===== src/rtl/mips_cpu_mem_access_unit.sv =====
// mips_cpu_mem_access_unit
//   Load/store bus master for the multicycle MIPS core. It takes one
//   byte/half/word request at a time and runs it as a single Avalon-MM
//   transaction. It builds the byte lanes and store data, and extracts and
//   extends load data. Misaligned or illegal-size requests are rejected
//   without a bus cycle. A bus cycle that stalls for too long is aborted
//   with an error.
//
// Ports
//   clk, reset            clock, asynchronous active-high reset
//   req_*                 CPU request (valid/ready handshake, write, size,
//                         signed, byte address, right-justified store data)
//   resp_valid/rdata/err  one-cycle completion pulse, extended load data,
//                         error flag
//   mem_*, memread,       Avalon-MM master (word-aligned address, strobes,
//   memwrite, byteenable, lane-replicated store data, stall, read data)
//   waitrequest

module mips_cpu_mem_access_unit #(
  parameter int ADDR_W     = 32,
  parameter bit BIG_ENDIAN = 1'b1,
  parameter int TIMEOUT    = 255
) (
  input  logic              clk,
  input  logic              reset,
  input  logic              req_valid,
  output logic              req_ready,
  input  logic              req_write,
  input  logic [1:0]        req_size,
  input  logic              req_signed,
  input  logic [ADDR_W-1:0] req_addr,
  input  logic [31:0]       req_wdata,
  output logic              resp_valid,
  output logic [31:0]       resp_rdata,
  output logic              resp_err,
  output logic [ADDR_W-1:0] mem_address,
  output logic              memread,
  output logic              memwrite,
  input  logic              waitrequest,
  output logic [31:0]       memwritedata,
  output logic [3:0]        byteenable,
  input  logic [31:0]       memreaddata
);

  // state | meaning
  // IDLE  | ready for a request
  // BUS   | Avalon transaction in flight, waiting for waitrequest low
  // RESP  | resp_valid pulse, then back to IDLE
  localparam logic [1:0] IDLE = 2'b00;
  localparam logic [1:0] BUS  = 2'b01;
  localparam logic [1:0] RESP = 2'b10;

  localparam logic [1:0] SZ_BYTE = 2'b00;
  localparam logic [1:0] SZ_HALF = 2'b01;
  localparam logic [1:0] SZ_WORD = 2'b10;

  // The counter only needs to reach TIMEOUT-1; the abort fires on the
  // cycle it sits there with waitrequest still high.
  localparam int CNT_W = (TIMEOUT > 1) ? $clog2(TIMEOUT) : 1;
  localparam logic [CNT_W-1:0] TO_LAST = CNT_W'((TIMEOUT > 0) ? TIMEOUT - 1 : 0);

  logic [1:0]       state;
  logic [CNT_W-1:0] cnt_q;
  logic [1:0]       off_q;
  logic [1:0]       size_q;
  logic             signed_q;
  logic             write_q;

  logic             misaligned;
  logic [3:0]       be_next;
  logic [31:0]      wdata_next;
  logic [1:0]       byte_idx;
  logic             half_hi;
  logic [7:0]       ld_byte;
  logic [15:0]      ld_half;
  logic [31:0]      load_ext;
  logic             timeout_hit;

  // The reset term keeps req_ready low until reset is released.
  assign req_ready = (state == IDLE) && !reset;

  assign misaligned = (req_size == 2'b11) ||
                      ((req_size == SZ_HALF) && req_addr[0]) ||
                      ((req_size == SZ_WORD) && (req_addr[1:0] != 2'b00));

  always_comb begin
    be_next    = 4'b0000;
    wdata_next = req_wdata;
    case (req_size)
      SZ_WORD: begin
        be_next    = 4'b1111;
        wdata_next = req_wdata;
      end
      SZ_HALF: begin
        if (BIG_ENDIAN) be_next = req_addr[1] ? 4'b0011 : 4'b1100;
        else            be_next = req_addr[1] ? 4'b1100 : 4'b0011;
        wdata_next = {2{req_wdata[15:0]}};
      end
      default: begin
        if (BIG_ENDIAN) be_next = 4'b0001 << (2'd3 - req_addr[1:0]);
        else            be_next = 4'b0001 << req_addr[1:0];
        wdata_next = {4{req_wdata[7:0]}};
      end
    endcase
  end

  // Load lane selection uses the offset latched at accept time.
  always_comb begin
    byte_idx = BIG_ENDIAN ? (2'd3 - off_q) : off_q;
    half_hi  = BIG_ENDIAN ? ~off_q[1] : off_q[1];
    case (byte_idx)
      2'd0:    ld_byte = memreaddata[7:0];
      2'd1:    ld_byte = memreaddata[15:8];
      2'd2:    ld_byte = memreaddata[23:16];
      default: ld_byte = memreaddata[31:24];
    endcase
    ld_half = half_hi ? memreaddata[31:16] : memreaddata[15:0];
    case (size_q)
      SZ_BYTE: load_ext = signed_q ? {{24{ld_byte[7]}}, ld_byte} : {24'h0, ld_byte};
      SZ_HALF: load_ext = signed_q ? {{16{ld_half[15]}}, ld_half} : {16'h0, ld_half};
      default: load_ext = memreaddata;
    endcase
  end

  assign timeout_hit = (TIMEOUT != 0) && (cnt_q == TO_LAST);

  always_ff @(posedge clk or posedge reset) begin
    if (reset) begin
      state        <= IDLE;
      cnt_q        <= '0;
      off_q        <= 2'b00;
      size_q       <= 2'b00;
      signed_q     <= 1'b0;
      write_q      <= 1'b0;
      resp_valid   <= 1'b0;
      resp_rdata   <= 32'h0;
      resp_err     <= 1'b0;
      mem_address  <= '0;
      memread      <= 1'b0;
      memwrite     <= 1'b0;
      memwritedata <= 32'h0;
      byteenable   <= 4'b0000;
    end else begin
      resp_valid <= 1'b0;
      case (state)
        IDLE: begin
          if (req_valid) begin
            if (misaligned) begin
              state      <= RESP;
              resp_valid <= 1'b1;
              resp_err   <= 1'b1;
              resp_rdata <= 32'h0;
            end else begin
              mem_address  <= {req_addr[ADDR_W-1:2], 2'b00};
              byteenable   <= be_next;
              memwritedata <= wdata_next;
              memwrite     <= req_write;
              memread      <= !req_write;
              off_q        <= req_addr[1:0];
              size_q       <= req_size;
              signed_q     <= req_signed;
              write_q      <= req_write;
              cnt_q        <= '0;
              state        <= BUS;
            end
          end
        end
        BUS: begin
          if (!waitrequest) begin
            memread    <= 1'b0;
            memwrite   <= 1'b0;
            resp_valid <= 1'b1;
            resp_err   <= 1'b0;
            resp_rdata <= write_q ? 32'h0 : load_ext;
            state      <= RESP;
          end else if (timeout_hit) begin
            memread    <= 1'b0;
            memwrite   <= 1'b0;
            resp_valid <= 1'b1;
            resp_err   <= 1'b1;
            resp_rdata <= 32'h0;
            state      <= RESP;
          end else begin
            cnt_q <= cnt_q + 1'b1;
          end
        end
        RESP: begin
          state <= IDLE;
        end
        default: begin
          state <= IDLE;
        end
      endcase
    end
  end

endmodule


===== config.mk =====
export PLATFORM = ihp-sg13g2
export DESIGN_NAME = mips_cpu_mem_access_unit
export DESIGN_NICKNAME = d
export VERILOG_FILES = /design/src/rtl/mips_cpu_mem_access_unit.sv
export SDC_FILE = /design/constraint.sdc
export NUM_CORES = 1
export LEC_CHECK = 0
export BUFFER_PORTS_ARGS = -buffer_cell sg13g2_buf_1
export CAP_MARGIN = 30
export CORE_ASPECT_RATIO = 1.75
export CORE_MARGIN = 20
export CORE_UTILIZATION = 56
export DETAILED_ROUTE_END_ITERATION = 6
export HOLD_SLACK_MARGIN = 0.08
export PLACE_DENSITY = 0.92
export SLEW_MARGIN = 40
export SYNTH_ARGS = -nofsm -noshare
export SYNTH_HDL_FRONTEND = slang
export SYNTH_SLANG_ARGS = --single-unit

===== constraint.sdc =====
create_clock -name clk -period 8 [get_ports clk]
set_clock_uncertainty 0.1 [all_clocks]
set_input_delay 0.8 -clock clk [delete_from_list [all_inputs] [get_ports clk]]
set_output_delay 0.8 -clock clk [all_outputs]
set_load 0.02 [all_outputs]

==> results of run 1 <==
power breakdown:
| part | total (mW) | switching [mW] | internal (mW) |
|---|---|---|---|
| sequential | 1.24 | 0.100 | 1.14 |
| clock | 0.827 | 0.232 | 0.595 |
| combinational | 0.668 | 0.398 | 0.269 |
worst max-delay path, delay by kind of cell:
family	cells	cell delay [ns]
buf+inv	5	0.91
simple gates	1	0.20
mux	1	0.22
compound gates	2	0.27
layer usage:
metal	vias up	wire [um]	share of wire (%)	track usage, %
Metal1	2571	-	-	-
Metal2	2579	13900	52	30.8
Metal3	296	11200	42	16.4
Metal4	4	1810	6.7	0.613
Metal5	-	9	0.033	0
registers in the layout, indices dropped and copies added (netlist names), 2 cells and up:
name          cells
resp_rdata       32
cnt_q             8
off_q             2
mem_address      30
state             2
byteenable        4
memwritedata     32
size_q            2
cell type report:
cell class | instances | share of cell area [%]
Clock buffer | 49 | 11.1
Clock inverter | 10 | 0.403
Inverter | 20 | 0.805
Multi-Input combinational cell | 369 | 30.5
Sequential cell | 118 | 42.8
Tie cell | 2 | 0.107
Timing Repair Buffer | 266 | 14.3
cells in the final DEF (no fill, tap or decap), drive strengths merged, types with 2 or more instances in the layout:
master | netlist | routed
buf | 42 | 315
dfrbpq | 118 | 118
mux2 | 75 | 75
o21ai | 59 | 59
nand2 | 54 | 54
nand2b | 51 | 51
inv | 20 | 30
nand3 | 27 | 27
a21oi | 19 | 19
a22oi | 16 | 16
nor2 | 14 | 14
and2 | 12 | 12
a221oi | 11 | 11
a21o | 6 | 6
or3 | 6 | 6
nor3 | 4 | 4
nor2b | 3 | 3
nand4 | 3 | 3
or2 | 2 | 2
mux4 | 2 | 2
tielo | 1 | 2
cell usage after synthesis, drive strengths merged (3+ instances only):
library cell	count
dfrbpq	118
mux2	75
o21ai	59
nand2	54
nand2b	51
buf	42
nand3	27
inv	20
a21oi	19
a22oi	16
nor2	14
and2	12
a221oi	11
a21o	6
or3	6
nor3	4
nand4	3
nor2b	3
metrics by stage:
stage	utilization [%]	power, mW	area, um^2	instances	setup slack [ns]
global placement	65.5	1.86	12000	775	5.47
detailed placement	65.5	1.89	12000	775	5.37
global route	74.1	2.84	13500	834	5.62
CTS	74.1	2.74	13500	834	5.73
finish	74.1	2.73	13500	834	5.73
floorplan	-	1.66	10400	551	4.87
path summary, 6_finish.rpt:
check / slack, ns / startpoint / to
min in group asynchronous: 0.67 / reset / mem_address[31]
setup / recovery: 5.73 / req_size[0] / mem_address[28]
hold / removal: 0.19 / memwritedata[26] / memwritedata[26]
setup reg to reg: 6.06 / cnt_q[6] / resp_rdata[10]
max in group asynchronous: 6.03 / reset / resp_rdata[19]
hold reg to reg: 0.19 / memwritedata[26] / memwritedata[26]
cell families (layout without fill, tap and decap cells):
kind of cell,after synthesis,in the layout
other cells,1,2
flops,118,118
compound gates,111,111
buf+inv,62,345
simple gates,179,179
xor+xnor,2,2
mux,77,77
==> impl_metrics.toml, run 1 <==
[worst_setup_path]
critPathMaxFanout = 8
crit_arrival_ns = 2.41
critical_path.slowest_cell = "buf_1"
max_incr_delay_on_cp_ns = 0.26
timing.critical_path.to_type = "flop"
path_common_cell = "buf_1"
critPathRequiredTime_ns = 8.14
critPathLaunchType = "primary input"
worstSetupPathType = "in2reg"
worstRegToRegCells = 7
critical_path.cell_chain = "buf_1 -> buf_1 -> a21o_1 -> a21oi_1 -> and2_1 -> buf_1 -> buf_1 -> buf_1 -> mux2_1"

[status]
outcome = "complete, but fails checks"
violations = "max-fanout violations"

[synth]
synth_compound_area_share_pct = 10.7
multiplexer_area_fraction_after_synthesis_pct = 13.8
yosys.area_share.simple_pct = 14.8
synth.top_cell.area_share_pct = 55.5
synth_xor_area_share_pct = 0.279
synth-seq-cells = 118
synthDistinctLibCells = 30
synth.top_cells.by_area = "dfrbpq_1 (56%), mux2_1 (13%), o21ai_1 (5.1%)"
postSynth.topFlopCell = "dfrbpq_1"
post_synth.cell_area_avg_um2 = 18.9
syn-instance-count = 550
dominant_combinational_cell_family_by_area_after_synthesis = "simple AND/OR/NAND/NOR gates"
post_synth_instance_area_um2 = 10400
yosys_warnings = 1
synth_largest_area_cell = "dfrbpq_1"
seq_area_frac_synth_pct = 55.5

[floorplan]
die_y_um = 220
num_tap_cells = 0
die_area_um2 = 31500
rows = 47
io-pin-count = 209
floorplan_core_area_um2 = 18200
chipWidth_um = 143
start_util_pct = 57.0

[global_routing]
track_usage_pct = 11.6
pin_count_of_the_biggest_net_entering_global_routing = 17
grt_pass1_vias = 5251
wire_length_of_the_first_global_routing_pass_mm = 39.9
antenna_found_initial = 0
grt_remaining_overflow = 0

[sta]
drv_fanout = 1
rsz0062_at_grt = "no"
setup_total_negative_slack_ns = 0
setup_viol_count_final = 0
final_slew_viol_count = 0
hold_ws_ns = 0.187
worst_case_headroom_to_the_max_slew_limit_pct = 82.6
report.final.hold_viol_count = 0
final_period_minus_worst_setup_slack_ns = 2.27
achievable-frequency_mhz = 440
final.period_utilization_pct = 28.4
max_slew.worst_pin.slew_ns = 0.436

[layout]
num_antenna_cells = 0
area_growth_syn_to_layout_pct = 29.9
final-seq-area_um2 = 5780
finish.net_count = 930
area_of_the_multi_input_gates_um2 = 4130
drive_gt1_share_pct = 6.00
fill_cell_count = 708

[power_and_ir_drop]
power.static_leakage_nw = 416
power.density_cell_area_nw_per_um2 = 202
ir_drop_uv = 1950

[route]
detailedRoute.firstPassIterationCount = 4
avgRoutedWirePerCell_um = 32.3
remaining_number_of_nets_flagged_by_the_antenna_check_after_routing = 0
detailedRoute.firstIterationViolations = 357
routed_wl_mm = 26.9
via_count = 5450
drc = 0
post_drt_via_cell_ratio = 6.53

[cts]
tritoncts.num_buffers = 49
tritoncts = "built"
clock_tree.buffer_depth = 3
cts_post_setup_buffers_inserted = 0
cts.clk_slew.worst_paths_ns = 0.02
cts.repair.resized = 0
cts.sinks = 118
cts_hold_buf = 0
cts.htree.levels = 5
clock_latency_ns = 0.37
cts_root_buf = "buf_8"

[place]
gpl_wtd_cong = 0.630
dp_hpwl_mm = 21.0
port_buffers = 206

[job]
max_cap_violations = 0

[worst_hold_path]
holdCritPathClass = "reg2reg"
min_delay_path_depth = 2
No activity file was read; power rests on OpenSTA's default activity.
==> run 2: changes to the inputs <==
- ABC_AREA: default -> 1
- CORE_UTILIZATION: 56 -> 52
- PLACE_DENSITY: 0.92 -> 0.86
- clock period: 8 -> 2.3 ns (I/O delays scaled with it)
==> impl_metrics.toml, run 2 <==
[synth]
postSynth.topFlopCell = "dfrbpq_1"
post_synth_instance_area_um2 = 10700
synth.most_common_cell = "nand2_1"
seq_area_frac_synth_pct = 53.8
synth-seq-cells = 118
post_synth.cell_area_avg_um2 = 16.6
synth_top_cells_by_count = "nand2_1 (218), dfrbpq_1 (118), o21ai_1 (49)"
synth.top_cells.by_area = "dfrbpq_1 (54%), nand2_1 (15%), mux2_1 (6.8%)"
synth_largest_area_cell = "dfrbpq_1"
synthDistinctLibCells = 29
yosys_warnings = 1
synth.top_cell.area_share_pct = 53.8
syn-instance-count = 647

[worst_hold_path]
hold_path_end = "resp_rdata[18]"
min_delay_path_depth = 5
min_from = "memreaddata[18]"
holdCritPathClass = "in2reg"

[worst_setup_path]
path_common_cell = "buf_1"
critPathMaxFanout = 8
r2r-end = "resp_rdata[3]"
timing.critical_path.to_type = "flop"
critical_path.slowest_cell = "dlygate4sd3_1"
timing.critical_path.max_delay_family = "buffers and inverters"
max_incr_delay_on_cp_ns = 0.44
worstSetupPathType = "in2reg"
worstSetupPathDepth = 9
r2r_slack_ns = 0.71
critPathLaunchType = "primary input"
critical_path.cell_chain = "dlygate4sd3_1 -> buf_1 -> inv_2 -> nor2_1 -> buf_1 -> buf_1 -> a221oi_1 -> dlygate4sd3_1 -> o21ai_1"
critPathRequiredTime_ns = 2.43
crit_arrival_ns = 2.13
regToRegStartpoint = "off_q[1]"
worstRegToRegCells = 9
crit_buf_inv = 6

[global_routing]
grt_remaining_overflow = 0
wire_length_of_the_first_global_routing_pass_mm = 45.7
track_usage_pct = 12.4
pin_count_of_the_biggest_net_entering_global_routing = 17
antenna_found_initial = 0
grt_pass1_vias = 6015

[floorplan]
floorplan_core_area_um2 = 20100
rows = 49
start_util_pct = 53.5
num_tap_cells = 0
die_area_um2 = 34200
io-pin-count = 209
chipWidth_um = 149
die_y_um = 230

[power_and_ir_drop]
comb_power_share_pct = 26.0
power.static_leakage_nw = 456
seq_power_share_pct = 44.0
ir_drop_uv = 32400
power_internal_mw = 6.89
clock_power_share_pct = 30.1
sw_frac_of_total_pct = 28.5
power.density_cell_area_nw_per_um2 = 629
p_sw_mw = 2.74

[cts]
clock_latency_ns = 0.36
tritoncts = "built"
cts.clk_slew.worst_paths_ns = 0.02
cts.htree.levels = 5
cts.sinks = 118
clock_tree.buffer_depth = 3
cts.repair.resized = 0
cts_root_buf = "buf_8"
cts_post_setup_buffers_inserted = 0
tritoncts.num_buffers = 49

[sta]
worst_slack_ns = 0.310
drv_fanout = 1
setup_viol_count_final = 0
rsz0062_at_grt = "no"
setup_total_negative_slack_ns = 0
final.period_utilization_pct = 86.5
worst_case_headroom_to_the_max_slew_limit_pct = 82.7
max_slew.worst_pin.slew_ns = 0.435
achievable-frequency_mhz = 502
final_period_minus_worst_setup_slack_ns = 1.99
final_slew_viol_count = 0
report.final.hold_viol_count = 0

[route]
detailedRoute.firstPassIterationCount = 5
via_count = 6112
drc = 0
routed_wl_mm = 30.9
avgRoutedWirePerCell_um = 29.6
post_drt_via_cell_ratio = 5.87
remaining_number_of_nets_flagged_by_the_antenna_check_after_routing = 0
detailedRoute.firstIterationViolations = 496

[layout]
layout.cells.most_common = "buf_1"
largestRegisters = "memwritedata: 32 flops, resp_rdata: 32 flops, mem_address: 30 flops"
drive_gt1_share_pct = 8.36
finish.cell_count_without_fillers = 1041
finish.net_count = 1137
fill_cell_count = 740
layout_common_cells = "buf_1 (270), nand2_1 (218), dfrbpq_1 (118), dlygate4sd3_1 (98), o21ai_1 (49)"
final_core_utilization_pct = 76.2
area_of_the_multi_input_gates_um2 = 4080
area_growth_syn_to_layout_pct = 42.5
final-seq-area_um2 = 5780
num_antenna_cells = 0

[place]
dp_cells = 884
gpl_wtd_cong = 0.595
detailedPlace.worstSlack_ns = 0.693
dp_hpwl_mm = 20.9
port_buffers = 206

[job]
max_cap_violations = 0

[status]
violations = "max-fanout violations"
outcome = "complete, but fails checks"
-- run 2: how the worst max path moves through the flow --
stage	start	end	slack [ns]
floorplan	reset	byteenable[0]	0.73
global placement	req_size[1]	mem_address[4]	0.78
detailed placement	req_size[1]	mem_address[26]	0.69
CTS	req_size[1]	memwritedata[24]	0.48
global route	req_size[1]	memwritedata[28]	0.26
finish	req_size[1]	memwritedata[28]	0.31
-- run 2: per-stage QoR --
step	area, um^2	hold slack [ns]	power (mW)
floorplan	10800	0.178	5.80
global placement	12200	0.175	6.45
detailed placement	12200	0.180	6.52
CTS	15300	0.0807	9.55
global route	15300	0.0975	10.0
finish	15300	0.0998	9.64
-- run 2: final cells by class --
| class | count | share of cell area [%] |
|---|---|---|
| Sequential cell | 118 | 37.8 |
| Multi-Input combinational cell | 444 | 26.6 |
| Timing Repair Buffer | 369 | 23.3 |
| Clock buffer | 49 | 9.82 |
| Inverter | 49 | 2.05 |
| Clock inverter | 10 | 0.355 |
| Tie cell | 2 | 0.0948 |
-- run 2: worst reg2reg max path, stage delays in order, from the launching register on --
cell and delay [ns]:
dfrbpq_1 0.22, buf_1 0.18, inv_8 0.05, nand2_1 0.11
a21oi_2 0.17, a22oi_1 0.10, o21ai_1 0.06, dlygate4sd3_1 0.39
nand2_1 0.05, nand2_1 0.04
-- run 2: routing by layer --
| metal | global-route usage [%] | wire, um | part of all wire [%] |
|---|---|---|---|
| Metal2 | 33.2 | 16200 | 52 |
| Metal3 | 17.4 | 12900 | 42 |
| Metal4 | 0.790 | 1820 | 5.9 |
| Metal5 | 0 | 9 | 0.029 |
-- run 2: power by group through the flow --
stage / registers, mW / clock network [mW] / logic, mW
after detailed placement: 4.22 / 0 / 2.31
after global routing: 4.30 / 3.02 / 2.72
after global placement: 4.21 / 0 / 2.23
final: 4.24 / 2.90 / 2.50
after floorplan: 4.56 / 0 / 1.24
after CTS: 4.22 / 2.89 / 2.44
-- run 2: kinds of logic after synthesis --
logic type,count (synthesis),synth area share [%]
other,1,0.0675
muxes,40,6.75
AOI/OAI and AO/OA,91,8.10
and+or+nand+nor,313,23.1
buffers and inverters,84,8.22
DFF,118,53.8
-- run 2: timing repair --
| item | in CTS | in global routing |
|---|---|---|
| hold buffers | 98 | 0 |
| endpoints found under the hold margin | 97 | 0 |
| endpoints found under the setup margin | 0 | 0 |
==> run 3: changes to the inputs <==
- clock period: 2.3 -> 2.2 ns (I/O delays scaled with it)
==> impl_metrics.toml, run 3 (synthesis gave the netlist of run 2 again) <==
[global_routing]
antenna_found_initial = 0
track_usage_pct = 12.5
wire_length_of_the_first_global_routing_pass_mm = 46.5
grt_pass1_vias = 6070
grt_remaining_overflow = 0
pin_count_of_the_biggest_net_entering_global_routing = 17

[worst_hold_path]
min_from = "memreaddata[7]"
holdCritPathClass = "in2reg"
min_delay_path_depth = 5
hold_path_end = "resp_rdata[7]"

[sta]
worst_case_headroom_to_the_max_slew_limit_pct = 85.0
report.final.hold_viol_count = 0
achievable-frequency_mhz = 484
drv_fanout = 1
max_slew.worst_pin.slew_ns = 0.377
setup_viol_count_final = 0
final_slew_viol_count = 0
worst_slack_ns = 0.132
hold_ws_ns = 0.0943
setup_total_negative_slack_ns = 0
final_period_minus_worst_setup_slack_ns = 2.07
rsz0062_at_grt = "no"
final.period_utilization_pct = 94.0

[worst_setup_path]
r2r_slack_ns = 0.60
critPathRequiredTime_ns = 2.33
r2r-end = "resp_rdata[0]"
critical_path.slowest_cell = "dlygate4sd3_1"
critPathMaxFanout = 8
worstRegToRegCells = 9
critical_path.startpoint = "req_size[1]"
timing.critical_path.max_delay_family = "buffers and inverters"
path_common_cell = "buf_1"
critical_path.cell_chain = "dlygate4sd3_1 -> buf_1 -> inv_2 -> nor2_1 -> buf_1 -> buf_1 -> buf_1 -> a221oi_1 -> dlygate4sd3_1 -> o21ai_1"
worstSetupPathType = "in2reg"
timing.critical_path.to_type = "flop"
max_incr_delay_on_cp_ns = 0.41
critPathLaunchType = "primary input"
crit_buf_inv = 7
regToRegStartpoint = "off_q[1]"
crit_arrival_ns = 2.20

[route]
detailedRoute.firstIterationViolations = 485
avgRoutedWirePerCell_um = 29.7
route.metal3.wl_mm = 12.7
post_drt_via_cell_ratio = 5.89
routed_wl_mm = 31.1
via_count = 6167
metal4_wirelength_mm = 2.12
drc = 0
detailedRoute.firstPassIterationCount = 5
wl_metal2_mm = 16.3
remaining_number_of_nets_flagged_by_the_antenna_check_after_routing = 0

[layout]
finish.cell_count_without_fillers = 1047
finalInstanceArea_um2 = 15400
finish.net_count = 1143
fill_cell_count = 770
layout.cells.most_common = "buf_1"
area_growth_syn_to_layout_pct = 43.7
layout_common_cells = "buf_1 (266), nand2_1 (218), dfrbpq_1 (118), dlygate4sd3_1 (107), o21ai_1 (49)"
num_antenna_cells = 0
largestRegisters = "memwritedata: 32 flops, resp_rdata: 32 flops, mem_address: 30 flops"
drive_gt1_share_pct = 8.40

[status]
violations = "max-fanout violations"
outcome = "complete, but fails checks"

[cts]
tritoncts = "built"
cts.sinks = 118
cts.repair.resized = 0
clock_tree.buffer_depth = 3
cts.htree.levels = 5
tritoncts.num_buffers = 49
cts_root_buf = "buf_8"
cts_post_setup_buffers_inserted = 0
cts.clk_slew.worst_paths_ns = 0.03
clock_latency_ns = 0.36

[floorplan]
die_area_um2 = 34200
start_util_pct = 53.5
chipWidth_um = 149
io-pin-count = 209
floorplan_core_area_um2 = 20100
die_y_um = 230
rows = 49
num_tap_cells = 0

[place]
gpl_wtd_cong = 0.588
dp_hpwl_mm = 20.3
placed_area_um2 = 12100
detailedPlace.worstSlack_ns = 0.602
dp_cells = 881
port_buffers = 206

[power_and_ir_drop]
power.static_leakage_nw = 441
power.density_cell_area_nw_per_um2 = 657
ir_drop_uv = 7720

[job]
max_cap_violations = 0
-- run 3: changes by cell type in the layout (fill, tap and decap cells not counted), sizes merged --
| cell | delta |
|---|---|
| dlygate4sd3 | +9 |
| buf | -3 |
-- run 3: worst max path at each step --
stage | end | slack (ns) | depth (start not counted)
floorplan | byteenable[0] | 0.64 | 1
global placement | memwritedata[20] | 0.65 | 9
detailed placement | memwritedata[25] | 0.60 | 8
CTS | memwritedata[24] | 0.25 | 10
global route | memwritedata[24] | 0.03 | 10
finish | memwritedata[24] | 0.13 | 10
-- run 3: worst min-delay path, stage by stage --
cell and delay, ns:
buf_1 0.06, a22oi_1 0.09, o21ai_1 0.06, nand2_1 0.04
nand2_1 0.05
-- run 3: timing repair --
action,in CTS,in global routing
hold buffers,107,0
endpoints found under the setup margin,0,0
endpoints found under the hold margin,100,0
-- run 3: routing by layer --
metal   global-route usage [%]  part of all wire (%)  vias up
Metal1                       -                     -     2985
Metal2                    33.9                    52     2855
Metal5                       0                 0.016        -
Metal3                    17.4                    41      323
Metal4                   0.940                   6.8        4
-- run 3: where the power goes --
part           internal [mW]  total, mW  switching (mW)
sequential              4.07       4.44           0.363
combinational           1.02       2.67            1.65
clock                   2.16       3.04           0.872
-- run 3: final cells by class --
class	instances	area, um^2	share of cell area, %
inverter	49	314	2.03
sequential	118	5780	37.4
clock buffer	49	1500	9.74
tie	2	14.5	0.0940
timing repair buffer	375	3700	23.9
clock inverter	10	54.4	0.353
multi-input combinational	444	4080	26.4
-- run 3: stage by stage --
step | util (%) | power [mW]
after floorplan | - | 6.07
after global placement | 60.4 | 6.72
after detailed placement | 60.4 | 6.79
after CTS | 76.8 | 10.0
after global routing | 76.8 | 10.6
final | 76.8 | 10.1
